<file path="src/rtl/paritygen.sv">
// paritygen -- serial odd-parity generator.
//
// Captures an N-bit word on an accepted start and folds it into a parity bit
// one bit per clock, LSB first. The result is ~^b: 1 when the word holds an
// even number of ones.
//
// Ports:
//   clock   in   1   rising-edge clock for all state
//   reset   in   1   synchronous, active-high reset
//   start   in   1   request pulse; b is captured on the accepting edge
//   b       in   N   data word
//   parity  out  1   registered parity of the last completed word
//   ready   out  1   registered; high while parity is valid for the latest word
module paritygen #(
    parameter int N = 32
) (
    input  logic         clock,
    input  logic         reset,
    input  logic         start,
    input  logic [N-1:0] b,
    output logic         parity,
    output logic         ready
);

    localparam int CW = $clog2(N + 1);

    typedef enum logic [1:0] {
        IDLE = 2'd0,
        BUSY = 2'd1,
        DONE = 2'd2
    } state_t;

    state_t        state_q, state_d;
    logic [N-1:0]  shreg_q, shreg_d;
    logic [CW-1:0] cnt_q,   cnt_d;
    logic          acc_q,   acc_d;
    logic          parity_q, parity_d;
    logic          ready_q,  ready_d;

    always_ff @(posedge clock) begin
        if (reset) begin
            state_q  <= IDLE;
            shreg_q  <= '0;
            cnt_q    <= '0;
            acc_q    <= 1'b0;
            parity_q <= 1'b0;
            ready_q  <= 1'b0;
        end else begin
            state_q  <= state_d;
            shreg_q  <= shreg_d;
            cnt_q    <= cnt_d;
            acc_q    <= acc_d;
            parity_q <= parity_d;
            ready_q  <= ready_d;
        end
    end

    always_comb begin
        state_d  = state_q;
        shreg_d  = shreg_q;
        cnt_d    = cnt_q;
        acc_d    = acc_q;
        parity_d = parity_q;
        ready_d  = ready_q;

        unique case (state_q)
            IDLE, DONE: begin
                if (start) begin
                    shreg_d = b;
                    // Seeding with 1 makes the fold produce odd parity (~^b).
                    acc_d   = 1'b1;
                    cnt_d   = CW'(N);
                    ready_d = 1'b0;
                    state_d = BUSY;
                end
            end
            BUSY: begin
                // start is deliberately ignored here.
                acc_d   = acc_q ^ shreg_q[0];
                shreg_d = shreg_q >> 1;
                cnt_d   = cnt_q - CW'(1);
                if (cnt_q == CW'(1)) begin
                    // Last bit: publish the folded value directly rather than
                    // waiting a cycle for acc_q to settle.
                    parity_d = acc_q ^ shreg_q[0];
                    ready_d  = 1'b1;
                    state_d  = DONE;
                end
            end
            default: state_d = IDLE;
        endcase
    end

    assign parity = parity_q;
    assign ready  = ready_q;

endmodule

</file>
<file path="config.mk">
export PLATFORM = ihp-sg13g2
export DESIGN_NAME = paritygen
export DESIGN_NICKNAME = d
export VERILOG_FILES = /design/src/rtl/paritygen.sv
export SDC_FILE = /design/constraint.sdc
export NUM_CORES = 1
export LEC_CHECK = 0
export BUFFER_PORTS_ARGS = -buffer_cell sg13g2_buf_2
export CAP_MARGIN = 20
export CORE_UTILIZATION = 55
export DETAILED_ROUTE_END_ITERATION = 10
export PLACE_DENSITY = 0.88
export SLEW_MARGIN = 20
export SYNTH_ARGS = -nofsm -noshare
export SYNTH_HDL_FRONTEND = slang
export SYNTH_SLANG_ARGS = --single-unit
</file>
<file path="constraint.sdc">
create_clock -name clock -period 2.6 [get_ports clock]
set_input_delay 0 -clock clock [delete_from_list [all_inputs] [get_ports clock]]
set_output_delay 0 -clock clock [all_outputs]
set_load 0.05 [all_outputs]
</file>
==> flow_metrics.env, run 1 <==
export IMPL_synth_area_mm2=0.00414
export IMPL_dr_wl_metal3_mm=2.80
export IMPL_grt_pass1_wl_mm=11.4
export IMPL_drv_fanout=0
export IMPL_vias_per_cell=5.28
export IMPL_grt_pass1_vias=1908
export IMPL_tns_ps=0
export IMPL_setup_viol=0
export IMPL_hold_class="primary input to flip-flop"
export IMPL_path_class="flip-flop to flip-flop"
export IMPL_critPathMaxStageDelay_ps=370
export IMPL_yosys_mux_area_fraction_pct=14.5
export IMPL_ant_nets=0
export IMPL_cts_tree="done"
export IMPL_synth_xor_area_share_pct=0.702
export IMPL_hold_depth=4
export IMPL_critPathMaxFanout=8
export IMPL_vdd_drop_max_mv=2.57
export IMPL_synth_distinct_cells=23
export IMPL_place_area_mm2=0.00467
export IMPL_crit_path_end_kind="flip-flop"
export IMPL_yosys_top_cells_count="65 x nor2_1, 43 x dfrbpq_1, 33 x mux2_1, 33 x nor3_1, 10 x a21oi_1"
export IMPL_layout_min_cycle_time_ps=1510
export IMPL_cts_resized=0
export IMPL_cp_cell_sequence="nor2b_2 -> buf_1 -> mux2_1 -> nor2_1 -> nor3_1 -> dlygate4sd3_1"
export IMPL_synth_compound_area_share_pct=2.50
export IMPL_power_leakage_nw=156
export IMPL_synthSimpleGateAreaFrac_pct=25.1
export IMPL_gp_congestion=0.491
export IMPL_arrival_ps=1620
export IMPL_path_buf_inv=2
export IMPL_hold_viol_final=0
export IMPL_synth_area_leaders="dfrbpq_1 51%, mux2_1 14%, nor2_1 11%"
export IMPL_cts_setup_buffers=0
export IMPL_yosysMostFrequentCell="nor2_1"
export IMPL_initial_core_util_pct=57.6
export IMPL_rsz0062_at_grt="false"
export IMPL_die_area_mm2=0.0148
export IMPL_wl_metal4_um=254
export IMPL_grt_ovfl_total=0
export IMPL_hold_ws_ps=27.6
export IMPL_port_buffers=36
export IMPL_ys_flop_type="dfrbpq_1"
export IMPL_die_width_um=122
export IMPL_core_area_mm2=0.00719
export IMPL_clock_path_buffers=2
export IMPL_postSynthAreaPerCell_um2=17.9
export IMPL_tap_cells=0
export IMPL_skew_ps=3.68
export IMPL_antenna_found_initial=0
export IMPL_htree_num_levels=3
export IMPL_via_count=1821
export IMPL_diodes=0
export IMPL_synth_top_cell_by_area="dfrbpq_1"
export IMPL_ctsHoldBuffers=19
export IMPL_drv_slew=0
export IMPL_synth_comb_area_leader="simple AND/OR/NAND/NOR gates"
export IMPL_reg2reg_depth=6
export IMPL_wl_metal2_mm=3.98
export IMPL_yosysSeqAreaShare_pct=50.9
export IMPL_numClockSinks=43
export IMPL_clk_latency_ps=220
export IMPL_firstDrtPassIters=4
export IMPL_topRoutingLayerUsed="Metal5"
export IMPL_crit_slowest_cell="dlygate4sd3_1"
export IMPL_layout_drive_gt1_share_pct=14.8
export IMPL_reg2reg_to="shreg_q[18]"
export IMPL_cts_inserted_buffers=9
export IMPL_yosysWarningCount=1
export IMPL_crit_family="buffers and inverters"
export IMPL_finalWirelength_mm=7.06
export IMPL_min_from="start"
export IMPL_drv_cap=0
export IMPL_relSlewSlack_pct=90.5
export IMPL_synth_top_cell_area_share_pct=50.9
export IMPL_outcome="complete, no violations"
export IMPL_grt_usage_pct=6.90
export IMPL_layout_nets=377
export IMPL_tightest_slew_ps=238
export IMPL_hpwl_mm=5.04
export IMPL_clk_pin_slew_ps=50
export IMPL_wl_per_cell_um=20.5
export IMPL_drtIter0Drc=93
export IMPL_rrSetupSlack_ps=1090
export IMPL_cp_required_ps=2710
export IMPL_die_h_um=122
export IMPL_critPathLaunchType="flip-flop"
export IMPL_grt_max_degree=9
export IMPL_io_pins=37
export IMPL_synth_seq_cells=43
export IMPL_design_area_mm2=0.00514
export IMPL_drc=0
export IMPL_syn2layout_area_growth_pct=24.2
export IMPL_p_per_area_mw_per_mm2=290
export IMPL_clock_tree_root_cell="buf_4"
export IMPL_clock_fmax_mhz=661
export IMPL_period_share_pct=58.2
export IMPL_postSynthCellCount=231
export IMPL_rows=22
export IMPL_rr_startpoint="state_q[0]"
export IMPL_hold_end="state_q[1]"
layer usage:
metal | up-vias | global-route usage [%]
Metal1 | 994 | -
Metal2 | 784 | 18.5
Metal3 | 40 | 9.97
Metal4 | 3 | 0.161
Metal5 | - | 0
worst min-delay path, delay by kind of cell:
family / cells / cell delay (ps)
buf+inv: 1 / 70
compound gates: 1 / 60
simple gates: 2 / 80
power by group:
part	internal (mW)	switching, mW
Combinational	0.115	0.0976
Clock	0.133	0.150
Sequential	0.969	0.0254
Total	1.22	0.273
per-stage QoR:
step	util (%)	worst slack, ps	cells	power (mW)
2_1_floorplan	-	1740	273	1.16
3_3_place_gp	65.0	1510	312	1.19
3_5_place_dp	65.0	1450	312	1.20
4_1_cts	71.5	1100	345	1.49
5_1_grt	71.5	1020	345	1.55
6_report	71.5	1090	345	1.49
layout by cell type (no fill, tap or decap):
master         Yosys  final
buf_1              6     21
a21o_1             1      1
xor2_1             2      2
nand3b_1           2      2
tiehi              1     43
nor3_2             1      1
nor2b_1            2      2
nand3_1            5      5
or3_2              1      1
nor2_1            65     65
nand2_1            5      5
or4_2              1      1
inv_1              0      5
dlygate4sd3_1      0     19
nand2b_1           4      4
a21oi_1           10     10
nor4_2             1      1
nor3_1            33     33
buf_4              2      9
and3_1             1      1
nor2b_2            2      2
dfrbpq_1          43     43
mux2_1            33     33
buf_2              4     36
sequential cells by signal, summed over array words and instances (netlist names):
register and cells:
cnt_q 6, shreg_q 32, state_q 2, acc_q 1, parity 1, ready 1
final cells by class:
cell class / instances / area (µm²)
clock buffers: 9 / 131
multi-input cells: 169 / 1770
fillers: 337 / 2050
flip-flops and latches: 43 / 2110
clock inverters: 5 / 27.2
repair buffers: 76 / 789
tie cells: 43 / 312
worst max-delay path by stage:
stage               startpoint     endpoint  slack (ps)  cells past startpoint
floorplan           state_q[0]  shreg_q[21]        1740                      6
global placement    state_q[0]     cnt_q[5]        1510                      5
detailed placement  state_q[0]     cnt_q[5]        1450                      5
CTS                 state_q[0]  shreg_q[18]        1100                      6
global route        state_q[0]  shreg_q[18]        1020                      6
finish              state_q[0]  shreg_q[18]        1090                      6
cell families (layout without fill, tap and decap cells):
group / Yosys count / after routing
compound gates: 11 / 11
xor+xnor: 2 / 2
buf+inv: 18 / 90
flops: 43 / 43
mux: 33 / 33
other cells: 1 / 43
simple gates: 123 / 123
No activity file was read; power rests on OpenSTA's default activity.
==> inputs of run 2 (changes only) <==
ABC_AREA = 1   (was not set)
PLACE_DENSITY = 0.89   (was 0.88)
clock period = 1.5 ns   (was 2.6 ns; I/O delays follow)
==> run 2 against run 1 <==
  * Worst hold slack got worse by 15 ps
  * Global-route usage grew 0.51 points
  * Cell area fell by 7.9%
  * Wire length is 0.92% higher
  * Utilization is 0.14 points lower
  * Critical endpoint is now shreg_q[0]
==> flow_metrics.env, run 2 <==
export IMPL_layout_nets=378
export IMPL_ys_flop_type="dfrbpq_1"
export IMPL_top_register="shreg_q"
export IMPL_hold_end="state_q[0]"
export IMPL_via_count=1930
export IMPL_cp_required_ps=1600
export IMPL_gp_congestion=0.453
export IMPL_antenna_found_initial=0
export IMPL_drv_fanout=0
export IMPL_fin_ws_ps=278
export IMPL_reg_top3="shreg_q: 32 flops, cnt_q: 6 flops, state_q: 2 flops"
export IMPL_drv_cap=0
export IMPL_final_cell_mix="49 x o21ai_1, 43 x dfrbpq_1, 43 x tiehi"
export IMPL_hpwl_mm=5.50
export IMPL_initial_core_util_pct=58.6
export IMPL_final_common_cell="o21ai_1"
export IMPL_period_share_pct=81.5
export IMPL_cts_inserted_buffers=9
export IMPL_critPathMaxStageDelay_ps=200
export IMPL_ant_nets=0
export IMPL_rr_startpoint="state_q[0]"
export IMPL_io_pins=37
export IMPL_postSynthCellCount=244
export IMPL_rsz0062_at_grt="false"
export IMPL_grt_usage_pct=7.41
export IMPL_drc=0
export IMPL_seqPwrFrac_pct=67.9
export IMPL_tap_cells=0
export IMPL_core_area_mm2=0.00663
export IMPL_power_total_mw=2.65
export IMPL_p_int_mw=2.11
export IMPL_yosys_top_cells_count="49 x o21ai_1, 43 x dfrbpq_1, 39 x nand2_1"
export IMPL_synth_top_cell_by_area="dfrbpq_1"
export IMPL_die_width_um=119
export IMPL_skew_ps=3.94
export IMPL_wl_per_cell_um=20.6
export IMPL_reg2reg_to="shreg_q[0]"
export IMPL_cts_resized=0
export IMPL_grt_max_degree=9
export IMPL_seqCellArea_mm2=0.00211
export IMPL_rrSetupSlack_ps=280
export IMPL_crit_family="buffers and inverters"
export IMPL_synth_distinct_cells=21
export IMPL_pre_cts_slack_ps=359
export IMPL_cts_setup_buffers=0
export IMPL_setup_viol=0
export IMPL_fillers=318
export IMPL_port_buffers=36
export IMPL_grt_ovfl_total=0
export IMPL_drv_slew=0
export IMPL_die_area_mm2=0.0142
export IMPL_drtIter0Drc=96
export IMPL_grt_pass1_wl_mm=11.7
export IMPL_path_common_cell="buf_1"
export IMPL_pwr_share_comb_pct=13.7
export IMPL_synth_area_leaders="dfrbpq_1 54%, o21ai_1 11%, nand2_1 7.3%"
export IMPL_yosysSeqAreaShare_pct=54.2
export IMPL_power_switching_uw=538
export IMPL_hold_viol_final=0
export IMPL_synth_seq_cells=43
export IMPL_synth_area_mm2=0.00389
export IMPL_multi_input_area_mm2=0.00154
export IMPL_vias_per_cell=5.58
export IMPL_outcome="complete, no violations"
export IMPL_hold_class="primary input to flip-flop"
export IMPL_largest_register_ffs=32
export IMPL_yosysMostFrequentCell="o21ai_1"
export IMPL_path_buf_inv=3
export IMPL_finalWirelength_mm=7.12
export IMPL_clock_tree_root_cell="buf_4"
export IMPL_design_area_mm2=0.00473
export IMPL_min_from="reset"
export IMPL_syn2layout_area_growth_pct=21.7
export IMPL_relSlewSlack_pct=90.8
export IMPL_tightest_slew_ps=231
export IMPL_clock_fmax_mhz=818
export IMPL_place_area_mm2=0.00452
export IMPL_hold_depth=4
export IMPL_layout_min_cycle_time_ps=1220
export IMPL_tns_ps=0
export IMPL_critPathMaxFanout=8
export IMPL_clk_latency_ps=230
export IMPL_cp_cell_sequence="inv_2 -> nand2_1 -> buf_1 -> buf_1 -> o21ai_1 -> a21oi_1"
export IMPL_clk_pin_slew_ps=50
export IMPL_p_sw_share_pct=20.3
export IMPL_arrival_ps=1320
export IMPL_final_util_pct=71.3
export IMPL_vdd_drop_max_mv=5.75
export IMPL_htree_num_levels=3
export IMPL_die_h_um=119
export IMPL_p_per_area_mw_per_mm2=559
export IMPL_diodes=0
export IMPL_rows=21
export IMPL_grt_pass1_vias=1954
export IMPL_clock_path_buffers=2
export IMPL_numClockSinks=43
export IMPL_crit_path_end_kind="flip-flop"
export IMPL_firstDrtPassIters=4
export IMPL_ctsHoldBuffers=1
export IMPL_layout_drive_gt1_share_pct=15.6
export IMPL_power_leakage_nw=143
export IMPL_reg2reg_depth=6
export IMPL_path_class="flip-flop to flip-flop"
export IMPL_crit_slowest_cell="dfrbpq_1"
export IMPL_power_frac_clock_pct=18.5
export IMPL_synth_top_cell_area_share_pct=54.2
export IMPL_yosysWarningCount=1
export IMPL_postSynthAreaPerCell_um2=15.9
export IMPL_critPathLaunchType="flip-flop"
export IMPL_cts_tree="done"
## run 2: changes by cell type in the layout (fill, tap and decap cells not counted), sizes merged, moves of 2 or more
cell,before,now
o21ai,0,49
xor2,2,0
nor2,65,8
nor3,34,2
buf,66,69
mux2,33,0
inv,5,15
nand3,5,9
nand2b,4,18
nand2,5,41
a21oi,10,24
dlygate4sd3,19,3
a22oi,0,17
nand3b,2,0
## run 2: worst max path at each step
stage                          start     endpoint  slack (ps)  depth (start not counted)
after floorplan           state_q[0]  shreg_q[22]         710                          7
after global placement    state_q[0]   shreg_q[4]         390                          6
after detailed placement  state_q[0]   shreg_q[1]         360                          6
after CTS                 state_q[0]   shreg_q[0]         290                          6
after global routing      state_q[0]   shreg_q[0]         180                          6
final                     state_q[0]   shreg_q[0]         280                          6
## run 2: worst reg2reg max path: stages, from the launching register on
cell and delay [ps]:
dfrbpq_1 200, inv_2 50, nand2_1 200, buf_1 200, buf_1 180, o21ai_1 150, a21oi_1 110
## run 2: power by group through the flow
| stage | Combinational (mW) | Sequential (mW) | Clock, mW |
|---|---|---|---|
| after floorplan | 0.258 | 1.80 | 0 |
| after global placement | 0.335 | 1.81 | 0 |
| after detailed placement | 0.348 | 1.81 | 0 |
| after CTS | 0.353 | 1.79 | 0.498 |
| after global routing | 0.409 | 1.80 | 0.545 |
| final | 0.362 | 1.80 | 0.489 |
## run 2: area by class of cell
| cell class | instances | area share, % |
|---|---|---|
| Inverter | 10 | 1.34 |
| Sequential cell | 43 | 44.5 |
| Clock buffer | 9 | 2.76 |
| Tie cell | 43 | 6.60 |
| Timing Repair Buffer | 63 | 11.6 |
| Clock inverter | 5 | 0.575 |
| Multi-Input combinational cell | 173 | 32.6 |
## run 2: metal layers
| metal | GRT usage [%] | wire, µm | vias to the layer above |
|---|---|---|---|
| Metal2 | 20.8 | 4200 | 846 |
| Metal5 | 0 | 0 | - |
| Metal3 | 10.2 | 2720 | 56 |
| Metal1 | - | - | 1028 |
| Metal4 | 0 | 207 | 0 |
## run 2: logic make-up after synthesis
logic type,synth area share (%)
XOR/XNOR,0.374
other,0.187
buffers and inverters,5.98
flip-flops,54.2
AND/OR/NAND/NOR,17.5
AO/OA/AOI/OAI,21.8
## run 2: through the flow
step                hold slack (ps)  instances
floorplan                       128        286
global placement                221        329
detailed placement              240        329
CTS                           0.279        344
global route                  0.866        346
finish                         12.4        346
==> inputs of run 3 (changes only) <==
clock period = 1.2 ns   (was 1.5 ns; I/O delays follow)
==> run 3 against run 2 <==
  * Global-route usage grew 0.065 points
  * Critical path type unchanged
  * First-iteration DRC count grew 23%
  * Largest power group unchanged
  * Worst hold slack gained 5.7 ps
==> flow_metrics.env, run 3 (synthesis gave the netlist of run 2 again) <==
export IMPL_outcome="complete, no violations"
export IMPL_gp_congestion=0.452
export IMPL_grt_max_degree=9
export IMPL_vias_per_cell=5.56
export IMPL_grt_ovfl_total=0
export IMPL_port_buffers=36
export IMPL_power_switching_uw=675
export IMPL_skew_ps=5.97
export IMPL_drv_slew=0
export IMPL_die_width_um=119
export IMPL_syn2layout_area_growth_pct=24.2
export IMPL_rr_startpoint="state_q[0]"
export IMPL_grt_usage_pct=7.47
export IMPL_drv_cap=0
export IMPL_critPathMaxStageDelay_ps=200
export IMPL_reg2reg_depth=6
export IMPL_power_leakage_nw=137
export IMPL_multi_input_area_mm2=0.00154
export IMPL_die_area_mm2=0.0142
export IMPL_path_class="flip-flop to flip-flop"
export IMPL_reg_top3="shreg_q: 32 flops, cnt_q: 6 flops, state_q: 2 flops"
export IMPL_tap_cells=0
export IMPL_grt_pass1_vias=1984
export IMPL_power_frac_clock_pct=18.4
export IMPL_clk_pin_slew_ps=50
export IMPL_wl_per_cell_um=20.8
export IMPL_finalWirelength_mm=7.33
export IMPL_layout_drive_gt1_share_pct=15.3
export IMPL_rows=21
export IMPL_p_int_mw=2.65
export IMPL_hold_class="primary input to flip-flop"
export IMPL_cp_cell_sequence="inv_2 -> nand2_1 -> nand2_2 -> buf_1 -> o21ai_1 -> a21oi_1"
export IMPL_cp_required_ps=1300
export IMPL_p_per_area_mw_per_mm2=688
export IMPL_diodes=0
export IMPL_hpwl_mm=5.50
export IMPL_vdd_drop_max_mv=4.89
export IMPL_final_common_cell="o21ai_1"
export IMPL_cts_inserted_buffers=9
export IMPL_hold_viol_final=0
export IMPL_final_cell_mix="49 x o21ai_1, 43 x dfrbpq_1, 43 x tiehi"
export IMPL_io_pins=37
export IMPL_cts_tree="done"
export IMPL_seqPwrFrac_pct=67.5
export IMPL_layout_nets=385
export IMPL_via_count=1962
export IMPL_largest_register_ffs=32
export IMPL_htree_num_levels=3
export IMPL_fillers=320
export IMPL_p_sw_share_pct=20.3
export IMPL_relSlewSlack_pct=92.0
export IMPL_critPathLaunchType="flip-flop"
export IMPL_numClockSinks=43
export IMPL_clock_path_buffers=2
export IMPL_die_h_um=119
export IMPL_tightest_slew_ps=201
export IMPL_firstDrtPassIters=4
export IMPL_rrSetupSlack_ps=130
export IMPL_layout_min_cycle_time_ps=1070
export IMPL_top_register="shreg_q"
export IMPL_drc=0
export IMPL_drtIter0Drc=118
export IMPL_clk_latency_ps=230
export IMPL_crit_slowest_cell="dfrbpq_1"
export IMPL_antenna_found_initial=0
export IMPL_ant_nets=0
export IMPL_rsz0062_at_grt="false"
export IMPL_startpoint="state_q[0]"
export IMPL_initial_core_util_pct=58.6
export IMPL_clock_tree_root_cell="buf_4"
export IMPL_drv_fanout=0
export IMPL_crit_path_end_kind="flip-flop"
export IMPL_min_from="b[8]"
export IMPL_ctsHoldBuffers=6
export IMPL_tns_ps=0
export IMPL_setup_viol=0
export IMPL_fin_ws_ps=127
export IMPL_hold_depth=3
export IMPL_critPathMaxFanout=8
export IMPL_pwr_share_comb_pct=14.1
export IMPL_grt_pass1_wl_mm=11.7
export IMPL_period_share_pct=89.4
export IMPL_arrival_ps=1170
export IMPL_seqCellArea_mm2=0.00211
export IMPL_cts_setup_buffers=0
export IMPL_core_area_mm2=0.00663
export IMPL_clock_fmax_mhz=932
export IMPL_pre_cts_slack_ps=176
export IMPL_cts_resized=0
run 3: cell types whose count changed in the layout (fill, tap and decap cells not counted):
cell           delta
dlygate4sd3_1     +5
buf_1             +2
run 3: worst paths after layout:
check | end
setup / recovery | shreg_q[4]
hold / removal | shreg_q[8]
setup reg to reg | shreg_q[4]
hold reg to reg | shreg_q[5]
run 3: per-stage QoR:
stage	hold WS (ps)	utilization (%)	power, mW	area (µm²)	instances
after global placement	160	68.4	2.68	4540	331
after floorplan	128	-	2.57	4190	286
after global routing	4.31	72.8	3.46	4830	353
after CTS	3.93	72.3	3.32	4790	351
final	18.2	72.8	3.32	4830	353
after detailed placement	159	68.4	2.70	4540	331
run 3: final cells by class:
| class | instances | area share, % |
|---|---|---|
| repair buffers | 70 | 13.4 |
| inverters | 10 | 1.32 |
| clock buffers | 9 | 2.71 |
| multi-input cells | 173 | 31.9 |
| tie cells | 43 | 6.47 |
| flip-flops and latches | 43 | 43.6 |
| clock inverters | 5 | 0.564 |
run 3: per-layer routing:
metal / up-vias / share of wire [%] / track usage (%) / wire length (µm)
Metal1: 1044 / - / - / -
Metal2: 850 / 55 / 20.9 / 4040
Metal3: 68 / 39 / 10.3 / 2880
Metal4: 0 / 5.5 / 0 / 402
Metal5: - / 0 / 0 / 0
run 3: power by group through the flow:
stage	Combinational, mW	Clock, mW	Sequential, mW
final	0.467	0.612	2.24
after global routing	0.522	0.686	2.26
after CTS	0.453	0.626	2.24
after detailed placement	0.438	0	2.27
after global placement	0.420	0	2.26
after floorplan	0.322	0	2.25
run 3: critical path, delay by kind of cell, from the launching register on:
kind / cells / cell delay, ps
AND/OR/NAND/NOR: 2 / 310
buffers and inverters: 2 / 240
flip-flops: 1 / 200
AO/OA/AOI/OAI: 2 / 190
